## config.mk

```make
export PLATFORM = asap7
export DESIGN_NAME = cmd_arbiter
export DESIGN_NICKNAME = d
export VERILOG_FILES = /design/src/rtl/cmd_arbiter.sv
export SDC_FILE = /design/constraint.sdc
export NUM_CORES = 1
export LEC_CHECK = 0
export BUFFER_PORTS_ARGS = -buffer_cell BUFx2_ASAP7_75t_R
export CORE_MARGIN = 0.5
export CORE_UTILIZATION = 57
export CORNER = BC
export DETAILED_ROUTE_END_ITERATION = 6
export PLACE_DENSITY = 0.91
export SYNTH_ARGS = -nofsm -noshare
export SYNTH_HDL_FRONTEND = slang
export SYNTH_SLANG_ARGS = --single-unit
```

## constraint.sdc

```tcl
# times in ps, capacitances in fF
create_clock -name clk -period 436 [get_ports clk]
set_clock_uncertainty 10 [all_clocks]
set_input_delay 65.4 -clock clk [delete_from_list [all_inputs] [get_ports clk]]
set_output_delay 65.4 -clock clk [all_outputs]
set_load 1 [all_outputs]
```

## src/rtl/cmd_arbiter.sv

```systemverilog
// Purpose: shares the 8-bit game command channel between manual and auto sources, gated by the latched active mode.
// Latency: ack and first tx_valid one cycle after a request is sampled in IDLE; all outputs registered.
// Backpressure: tx_ready low stalls SEND/REL with out_bits held stable; HOLD length is fixed and ignores tx_ready.
module cmd_arbiter #(
  parameter int          HOLD_CYCLES  = 16,
  parameter logic [7:0]  RELEASE_BYTE = 8'h00
) (
  input  logic       clk,
  input  logic       rst_n,
  input  logic       mode,
  input  logic       man_req,
  input  logic [7:0] man_cmd,
  output logic       man_ack,
  input  logic       auto_req,
  input  logic [7:0] auto_cmd,
  output logic       auto_ack,
  input  logic       tx_ready,
  output logic       tx_valid,
  output logic [7:0] out_bits,
  output logic       active_mode,
  output logic       busy,
  output logic       mode_pending
);

  localparam int            CW        = $clog2(HOLD_CYCLES) + 1;
  localparam logic [CW-1:0] HOLD_LOAD = CW'(HOLD_CYCLES - 1);

  typedef enum logic [1:0] {IDLE, SEND, HOLD, REL} state_t;

  state_t        state, state_nx;
  logic [7:0]    cmd_q, cmd_nx;
  logic [CW-1:0] cnt_q, cnt_nx;
  logic          act_nx;
  logic          man_ack_nx, auto_ack_nx;
  logic          elig;
  logic          tx_valid_nx, busy_nx, pend_nx;
  logic [7:0]    out_nx;

  // Next-state and next-output decode; outputs are derived from the state being entered so they can be registered.
  always_comb begin
    state_nx    = state;
    cmd_nx      = cmd_q;
    cnt_nx      = cnt_q;
    act_nx      = active_mode;
    man_ack_nx  = 1'b0;
    auto_ack_nx = 1'b0;
    elig        = 1'b0;
    case (state)
      IDLE: begin
        // The mode update and the request sample share one edge, so eligibility uses the incoming mode.
        act_nx = mode;
        elig   = mode ? auto_req : man_req;
        if (elig) begin
          cmd_nx      = mode ? auto_cmd : man_cmd;
          man_ack_nx  = ~mode;
          auto_ack_nx = mode;
          state_nx    = SEND;
        end
      end
      SEND: begin
        if (tx_ready) begin
          cnt_nx   = HOLD_LOAD;
          state_nx = HOLD;
        end
      end
      HOLD: begin
        // Counter saturates at zero; the zero cycle is the last HOLD cycle.
        if (cnt_q == '0) state_nx = REL;
        else             cnt_nx   = cnt_q - 1'b1;
      end
      REL: begin
        if (tx_ready) state_nx = IDLE;
      end
      default: state_nx = IDLE;
    endcase

    tx_valid_nx = (state_nx == SEND) || (state_nx == REL);
    out_nx      = ((state_nx == SEND) || (state_nx == HOLD)) ? cmd_nx : RELEASE_BYTE;
    busy_nx     = (state_nx != IDLE);
    pend_nx     = (mode != act_nx) && busy_nx;
  end

  // State, latched command and hold counter; reset drops any command in flight without a release byte.
  always_ff @(posedge clk) begin
    if (!rst_n) begin
      state <= IDLE;
      cmd_q <= RELEASE_BYTE;
      cnt_q <= '0;
    end else begin
      state <= state_nx;
      cmd_q <= cmd_nx;
      cnt_q <= cnt_nx;
    end
  end

  // Registered outputs.
  always_ff @(posedge clk) begin
    if (!rst_n) begin
      out_bits     <= RELEASE_BYTE;
      tx_valid     <= 1'b0;
      man_ack      <= 1'b0;
      auto_ack     <= 1'b0;
      active_mode  <= 1'b0;
      busy         <= 1'b0;
      mode_pending <= 1'b0;
    end else begin
      out_bits     <= out_nx;
      tx_valid     <= tx_valid_nx;
      man_ack      <= man_ack_nx;
      auto_ack     <= auto_ack_nx;
      active_mode  <= act_nx;
      busy         <= busy_nx;
      mode_pending <= pend_nx;
    end
  end

endmodule

```

==> impl_metrics.tcl, run 1 <==
set metrics [dict create \
    end_kind "output pin" \
    holdBufCountCts 0 \
    clock_path_buffers 2 \
    grt_max_degree 22 \
    p_seq_share_pct 52.7 \
    first_pass_iters 4 \
    design_area_um2 21.8 \
    avgSynthCellArea_um2 0.127 \
    grt_pass1_wl_um 454 \
    start_util_pct 59.3 \
    netlist_area_um2 19.3 \
    layout_commonest_cell "BUFx2" \
    critical_path_class "flop to output pin" \
    finalSetupTns_ps 0 \
    die_area_um2 46.4 \
    die_y_um 6.81 \
    switchingPower_w 0.0000674 \
    holdCritPathClass "flop to flop" \
    fill_cells 160 \
    synth_nets 174 \
    cts_num_sinks 28 \
    ir_worst_vdd_mv 6.30 \
    place_area_um2 21.5 \
    fin_nets 200 \
    ys_seq_elements 28 \
    diodes 0 \
    post_cts_resized 0 \
    period_minus_slack_ps 203 \
    synth_warnings 1 \
    wl_per_cell_um 1.30 \
    cts_tree "built" \
    final_cell_mix "BUFx2, INVx1, DFFHQNx1" \
    worst_pin_slew_ps 61.3 \
    maxSlewHeadroom_pct 80.8 \
    rsz0062_at_grt "false" \
    clock.fmax_mhz 4940 \
    power.leakage_nw 13.6 \
    setup_violations 0 \
    cp-start-kind "flop" \
    grt_pass1_vias 1145 \
    switching_share_pct 29.1 \
    ioPinCount 36 \
    post-route-period-util_pct 46.5 \
    clkTransAtPathRegs_ps 35 \
    path_max_fanout 6 \
    routed_via_density 5.65 \
    synth_top_area_share_pct 42.4 \
    drt_iter0_markers 36 \
    ys_types 23 \
    drt-total-wl_um 284 \
    p_int_w 0.000164 \
    synth_top_area_cell "DFFHQNx1" \
    core_um2 32.5 \
    numCtsBuffers 3 \
    netlist_top_cells_area "DFFHQNx1, AND2x2, INVx1" \
    power_frac_comb_pct 29.6 \
    status "completed" \
    power_density_mw_per_mm2 10600 \
    vias 1238 \
    area_growth_syn_to_layout_pct 13.3 \
    register_area_um2 8.16 \
    die_w_um 6.81 \
    clk_latency_ps 38 \
    power_frac_clock_pct 17.7 \
    drv_cap 0 \
    drive_gt1_share_pct 46.9 \
    arrival_ps 127 \
    drcViolationCount 0 \
    ant_nets 0 \
    netlist_instances 152 \
    row_count 21 \
    yosysSeqAreaShare_pct 42.4 \
    overflow 0 \
    dpl.hpwl_um 221 \
    cts_setup_buffers 0 \
    critPathRequiredTime_ps 361 \
    grt_use_total_pct 8.00 \
    multi_input_area_um2 8.33 \
    finalHoldViolations 0 \
    port-buffer-count 35 \
    clockRootBuffer "BUFx2" \
    finalMaxSlewViolations 0 \
    h-tree-depth 1 \
    routabilityCongestion 0.495 \
    final_util_pct 67.3 \
]
-- power by group through the flow --
stage           logic, W  clock network [W]  registers [W]
2_1_floorplan  0.0000628                  0       0.000125
3_3_place_gp   0.0000679                  0       0.000126
3_5_place_dp   0.0000686                  0       0.000126
4_1_cts        0.0000688          0.0000414       0.000122
5_1_grt        0.0000717          0.0000435       0.000123
6_report       0.0000685          0.0000409       0.000122
-- cells in the mapped netlist --
master	n
AND5x2	1
AO32x1	1
OA21x2	3
BUFx6f	2
AND4x1	1
OR4x1	2
AOI21x1	1
AND2x2	23
BUFx3	2
AND2x4	2
DFFHQNx1	28
OR3x1	10
XNOR2x2	4
AND3x1	4
NOR2x1	2
OA211x2	10
AOI211x1	2
INVx1	29
NAND2x1	3
BUFx2	3
AO21x1	11
BUFx4f	7
AND3x2	1
-- worst max-delay path, cell delays in order (launching register included) --
cell and delay [ps]:
DFFHQNx1 58, INVx1 14, BUFx2 16
-- layout make-up --
cell class,instances,area share [%]
Clock inverter,1,0.334
Sequential cell,28,37.4
Tap cell,42,5.61
Multi-Input combinational cell,81,38.1
Inverter,29,5.81
Clock buffer,3,1.00
Timing Repair Buffer,35,11.7
-- path summary, 6_finish.rpt --
kind	start	endpoint	slack [ps]	cells after the start
worst max-delay path	tx_valid$_SDFF_PN0_	tx_valid	233	2
worst min-delay path	cnt_q[4]$_SDFFE_PN0P_	cnt_q[4]$_SDFFE_PN0P_	29	1
worst max register to register	cnt_q[0]$_SDFFE_PN0P_	out_bits[7]$_SDFF_PN0_	241	5
worst min register to register	cnt_q[4]$_SDFFE_PN0P_	cnt_q[4]$_SDFFE_PN0P_	29	1
-- sequential cells by signal, summed over array words and instances (netlist names) --
register and flops:
active_mode 1, auto_ack 1, busy 1, cmd_q 8, cnt_q 5, man_ack 1
mode_pending 1, out_bits 8, state 1, tx_valid 1
-- cell families (layout without fill, tap and decap cells) --
family	Yosys count	count (layout)	synth area share, %
AOI/OAI and AO/OA	28	28	15.7
xor gates and xnor gates	4	4	3.33
buffers and inverters	43	68	14.4
DFF	28	28	42.4
and+or+nand+nor	49	49	24.2
-- routing by layer --
metal	track usage, %	wire length, um	share of wire, %	up-vias
M7	0	0	0	-
M6	0	0	0	0
M5	1.60	9	3.2	0
M4	3.15	33	12	22
M3	15.4	133	47	82
M2	19.1	107	38	606
M1	-	-	-	528
-- metrics by stage --
| stage | setup slack (ps) | total power, W | cells | hold slack, ps |
|---|---|---|---|---|
| final | 233 | 0.000232 | 219 | 29.4 |
| after global routing | 230 | 0.000238 | 219 | 31.0 |
| after CTS | 234 | 0.000232 | 219 | 29.5 |
| after detailed placement | 194 | 0.000195 | 215 | 27.1 |
| after global placement | 196 | 0.000194 | 215 | 26.9 |
| after floorplan | 239 | 0.000188 | 152 | 25.8 |
Power figures use the tool's default switching activity.
==> run 2, diff against run 1 <==
CORE_UTILIZATION = 48   (was 57)
PLACE_DENSITY = 0.82   (was 0.91)
clock period = 160 ps   (was 436 ps; I/O delays follow)
==> run 2 against run 1 <==
The flow now finishes with violations (setup timing); wire length is 12% higher; non-clock buffer count is 19 higher; critical path depth is 3 higher; clock power grew to 2.7 times the previous value; worst setup slack worse by 250 ps; sequential cell count stayed put; design area is 9.7% higher; via count is 5.9% higher; largest power group unchanged.
==> impl_metrics.tcl, run 2 (same netlist as run 1, synthesis figures left out) <==
set metrics [dict create \
    h-tree-depth 1 \
    crit_buf_inv 0 \
    wl_per_cell_um 1.32 \
    clockRootBuffer "BUFx2" \
    critPathTopFamily "simple AND/OR/NAND/NOR gates" \
    numCtsBuffers 3 \
    routed_via_density 5.42 \
    final_cells 242 \
    ant_nets 0 \
    layout_commonest_cell "BUFx2" \
    path_cells "AND3x2 > AND5x2 > AOI211x1 > XNOR2x2 > AND2x2" \
    routedLengthm2_um 116 \
    diodes 0 \
    dpl.hpwl_um 241 \
    violations "setup timing" \
    end_kind "flop" \
    clkTransAtPathRegs_ps 33 \
    clock.fmax_mhz 5730 \
    status "finished, violations left" \
    path_max_fanout 8 \
    ioPinCount 36 \
    maxSlewHeadroom_pct 84.7 \
    drt_iter0_markers 52 \
    finalHoldViolations 0 \
    clk_latency_ps 38 \
    critPathRequiredTime_ps 181 \
    place_area_um2 23.3 \
    power_density_mw_per_mm2 28200 \
    rsz0062_at_grt "true" \
    power_frac_comb_pct 35.1 \
    overflow 0 \
    switching_share_pct 28.7 \
    cts_tree "built" \
    regToRegSetupSlack_ps -14 \
    period_minus_slack_ps 174 \
    holdCritPathClass "input port to flop" \
    vias 1311 \
    cp_slowest_cell "DFFHQNx1" \
    post-route-period-util_pct 109 \
    fin_ws_ps -14.5 \
    grt_pass1_vias 1271 \
    dp.cells 235 \
    design_area_um2 23.9 \
    grt_pass1_wl_um 522 \
    grt_use_m2_pct 17.3 \
    cp_slowest_stage_delay_ps 44 \
    m4WireLength_um 29 \
    critical_path_class "flop to flop" \
    fill_cells 195 \
    drcViolationCount 0 \
    holdBufCountCts 0 \
    switchingPower_w 0.000194 \
    setup_violations 15 \
    cts_num_sinks 28 \
    reg_top3 "cmd_q: 8 flops, out_bits: 8 flops, cnt_q: 5 flops" \
    grt_max_degree 22 \
    die_y_um 7.33 \
    drive_gt1_share_pct 53.6 \
    final_cell_mix "BUFx2, INVx1, DFFHQNx1" \
    final_util_pct 61.5 \
    clock_path_buffers 2 \
    area_growth_syn_to_layout_pct 24.3 \
    top_usage_layer "M2" \
    ir_worst_vdd_mv 7.91 \
    port-buffer-count 35 \
    m3_usage_pct 16.7 \
    finalMaxSlewViolations 0 \
    dr_wl_m3_um 157 \
    routabilityCongestion 0.473 \
    p_int_w 0.000482 \
    first_pass_iters 2 \
    power.leakage_nw 16.0 \
    drv_cap 0 \
    die_area_um2 53.8 \
    drt-total-wl_um 319 \
    worst_pin_slew_ps 48.8 \
    core_um2 38.9 \
    p_seq_share_pct 48.7 \
    fin_nets 219 \
    die_w_um 7.33 \
    start_util_pct 49.5 \
    row_count 23 \
    grt_use_total_pct 8.00 \
    arrival_ps 195 \
    cp-start-kind "flop" \
    power_frac_clock_pct 16.2 \
    use_m4_pct 1.95 \
]
[run 2: final cells by class]
class | count | area (um^2) | share of cell area, %
tap | 46 | 1.34 | 5.60
inverter | 29 | 1.28 | 5.36
sequential | 28 | 8.18 | 34.2
multi-input combinational | 81 | 8.44 | 35.3
clock buffer | 3 | 0.219 | 0.914
timing repair buffer | 54 | 4.40 | 18.4
clock inverter | 1 | 0.0729 | 0.305
[run 2: routing by layer]
metal / vias up / part of all wire (%)
M2: 634 / 36
M4: 22 / 9.1
M1: 566 / -
M7: - / 0
M3: 89 / 49
M5: 0 / 5.0
M6: 0 / 0
[run 2: timing repair]
item | 4_1_cts | 5_1_grt
setup buffers | 4 | 0
gates cloned | 0 | 0
pin swaps | 7 | 2
resized for setup | 3 | 0
setup endpoints to repair | 16 | 18
[run 2: power groups by stage]
stage               Sequential, W  Combinational, W  Clock [W]
floorplan                0.000342          0.000173          0
global placement         0.000340          0.000223          0
detailed placement       0.000340          0.000226          0
CTS                      0.000329          0.000239   0.000111
global route             0.000331          0.000247   0.000119
finish                   0.000329          0.000237   0.000110
[run 2: final timing paths]
| kind | to | startpoint | cells past startpoint |
|---|---|---|---|
| setup / recovery | out_bits[7]$_SDFF_PN0_ | cnt_q[2]$_SDFFE_PN0P_ | 5 |
| setup reg to reg | out_bits[7]$_SDFF_PN0_ | cnt_q[2]$_SDFFE_PN0P_ | 5 |
| hold / removal | auto_ack$_SDFF_PN0_ | mode | 3 |
| hold reg to reg | cmd_q[7]$_SDFF_PN0_ | cmd_q[7]$_SDFF_PN0_ | 2 |
[run 2: worst reg2reg max path, delay by kind of cell (launching register included)]
kind             cells  stage delay (ps)
XOR/XNOR             1               34
AO/OA/AOI/OAI        1               13
flip-flops           1               44
AND/OR/NAND/NOR      3               67
[run 2: through the flow]
step	hold slack (ps)	setup slack, ps	setup TNS (ps)	power (W)
2_1_floorplan	26.7	-19.3	-179	0.000516
3_3_place_gp	38.3	-14.0	-139	0.000562
3_5_place_dp	39.5	-17.3	-184	0.000566
4_1_cts	0.975	-14.5	-143	0.000680
5_1_grt	0.644	-18.0	-213	0.000696
6_report	1.92	-14.5	-153	0.000675
==> run 3, diff against run 2 <==
==> constraint.sdc (replaced) <==
# times in ps, capacitances in fF
create_clock -name clk -period 160 [get_ports clk]
set_clock_uncertainty 10 [all_clocks]
set_input_delay 32 -clock clk [delete_from_list [all_inputs] [get_ports clk]]
set_output_delay 32 -clock clk [all_outputs]
set_load 1 [all_outputs]
==> run 3 against run 2 <==
The run still ends with setup timing unresolved; cell count shrank 0.83%; non-clock buffer count shrank 2; clock power is essentially flat; clock-buffer cell count is the same; critical path depth is the same; total power shrank 0.39%; design area shrank 1.2%; sequential share of layout area grew 0.42 points; register-to-register slack lost 4 ps; critical endpoint is now out_bits[0]$_SDFF_PN0_.
==> impl_metrics.tcl, run 3 (same netlist as run 1, synthesis figures left out) <==
set metrics [dict create \
    status "finished, violations left" \
    violations "setup timing" \
    overflow 0 \
    regToRegSetupSlack_ps -18 \
    fill_cells 211 \
    path_cells "AND3x2 > AND5x2 > AOI211x1 > XNOR2x2 > AND2x4" \
    dr_wl_m3_um 149 \
    setup_violations 14 \
    row_count 23 \
    final_cell_mix "BUFx2, INVx1, DFFHQNx1" \
    arrival_ps 199 \
    cts_tree "built" \
    grt_use_total_pct 7.80 \
    finalHoldViolations 0 \
    place_area_um2 22.9 \
    drt-total-wl_um 302 \
    drv_cap 0 \
    die_area_um2 53.8 \
    worst_pin_slew_ps 49.9 \
    power_frac_comb_pct 34.5 \
    cp-start-kind "flop" \
    multi_input_area_um2 8.50 \
    cp_slowest_cell "DFFHQNx1" \
    cp_slowest_stage_delay_ps 46 \
    h-tree-depth 1 \
    routabilityCongestion 0.477 \
    power_density_mw_per_mm2 28400 \
    grt_max_degree 22 \
    switchingPower_w 0.000193 \
    period_minus_slack_ps 178 \
    drcViolationCount 0 \
    design_area_um2 23.6 \
    fin_nets 217 \
    cp.depth 5 \
    post-route-period-util_pct 111 \
    routedLengthm2_um 118 \
    reg2reg_depth 5 \
    clock.fmax_mhz 5610 \
    ir_worst_vdd_mv 8.21 \
    maxSlewHeadroom_pct 84.4 \
    clk_latency_ps 40 \
    wl_per_cell_um 1.26 \
    critPathTopFamily "simple AND/OR/NAND/NOR gates" \
    crit_buf_inv 0 \
    final_cells 240 \
    first_pass_iters 2 \
    grt_pass1_vias 1355 \
    diodes 0 \
    register_area_um2 8.18 \
    r2r_start "cnt_q[1]$_SDFFE_PN0P_" \
    final_util_pct 60.8 \
    drt_iter0_markers 33 \
    grt_pass1_wl_um 522 \
    critical_path_class "flop to flop" \
    die_w_um 7.33 \
    holdBufCountCts 0 \
    clockRootBuffer "BUFx2" \
    end_kind "flop" \
    p_int_w 0.000480 \
    power_frac_clock_pct 16.4 \
    cts_num_sinks 28 \
    routed_via_density 5.39 \
    m4WireLength_um 18 \
    start_util_pct 49.5 \
    clock_path_buffers 2 \
    ioPinCount 36 \
    r2r_end "out_bits[0]$_SDFF_PN0_" \
    fin_ws_ps -18.2 \
    layout_commonest_cell "BUFx2" \
    numCtsBuffers 3 \
    holdCritPathClass "input port to flop" \
    path_max_fanout 8 \
    p_seq_share_pct 49.1 \
    cp-endpoint "out_bits[0]$_SDFF_PN0_" \
    dp.cells 232 \
    die_y_um 7.33 \
    drive_gt1_share_pct 53.1 \
    reg_top3 "cmd_q: 8 flops, out_bits: 8 flops, cnt_q: 5 flops" \
    startpoint "cnt_q[1]$_SDFFE_PN0P_" \
    core_um2 38.9 \
    finalMaxSlewViolations 0 \
    post-place-ws_ps -18.2 \
    power.leakage_nw 15.5 \
    vias 1293 \
    clkTransAtPathRegs_ps 37 \
    ant_nets 0 \
    switching_share_pct 28.7 \
    rsz0062_at_grt "true" \
    area_growth_syn_to_layout_pct 22.8 \
    dpl.hpwl_um 244 \
    port-buffer-count 35 \
    critPathRequiredTime_ps 180 \
    finalSetupTns_ps -163 \
]
[run 3: per-stage QoR]
stage | hold WS (ps) | total power, W
2_1_floorplan | 27.0 | 0.000516
3_3_place_gp | 28.2 | 0.000555
3_5_place_dp | 29.0 | 0.000559
4_1_cts | 10.9 | 0.000677
5_1_grt | 11.3 | 0.000692
6_report | 11.1 | 0.000673
[run 3: final cells by class]
| class | instances | area share [%] |
|---|---|---|
| inverter | 29 | 5.43 |
| timing repair buffer | 52 | 17.1 |
| sequential | 28 | 34.6 |
| multi-input combinational | 81 | 35.9 |
| clock buffer | 3 | 0.925 |
| clock inverter | 1 | 0.308 |
| tap | 46 | 5.67 |
[run 3: worst min-delay path by stage]
stage	from	to	slack, ps	depth (start not counted)
6_report	rst_n	mode_pending$_SDFF_PN0_	11	2
5_1_grt	rst_n	mode_pending$_SDFF_PN0_	11	2
4_1_cts	rst_n	mode_pending$_SDFF_PN0_	11	2
3_5_place_dp	cnt_q[4]$_SDFFE_PN0P_	cnt_q[4]$_SDFFE_PN0P_	29	1
3_3_place_gp	cnt_q[4]$_SDFFE_PN0P_	cnt_q[4]$_SDFFE_PN0P_	28	1
2_1_floorplan	cnt_q[4]$_SDFFE_PN0P_	cnt_q[4]$_SDFFE_PN0P_	27	1
[run 3: power by group through the flow]
stage                     clock, W  combinational (W)  sequential [W]
after floorplan                  0           0.000173        0.000342
after global placement           0           0.000215        0.000340
after detailed placement         0           0.000218        0.000341
after CTS                 0.000111           0.000235        0.000330
after global routing      0.000117           0.000243        0.000332
final                     0.000110           0.000232        0.000330
[run 3: per-layer routing]
metal  vias up  share of wire (%)  global-route usage [%]
M7           -                  0                       0
M6           0                  0                       0
M5           0                5.0                    2.59
M4          22                6.0                    1.87
M3          60                 49                    17.2
M2         649                 39                    16.0
M1         562                  -                       -
[run 3: timing repair]
action,in CTS,in global routing
gates cloned,0,0
setup buffers,5,0
pin swaps,7,3
setup endpoints to repair,17,19
gates resized for setup,2,1
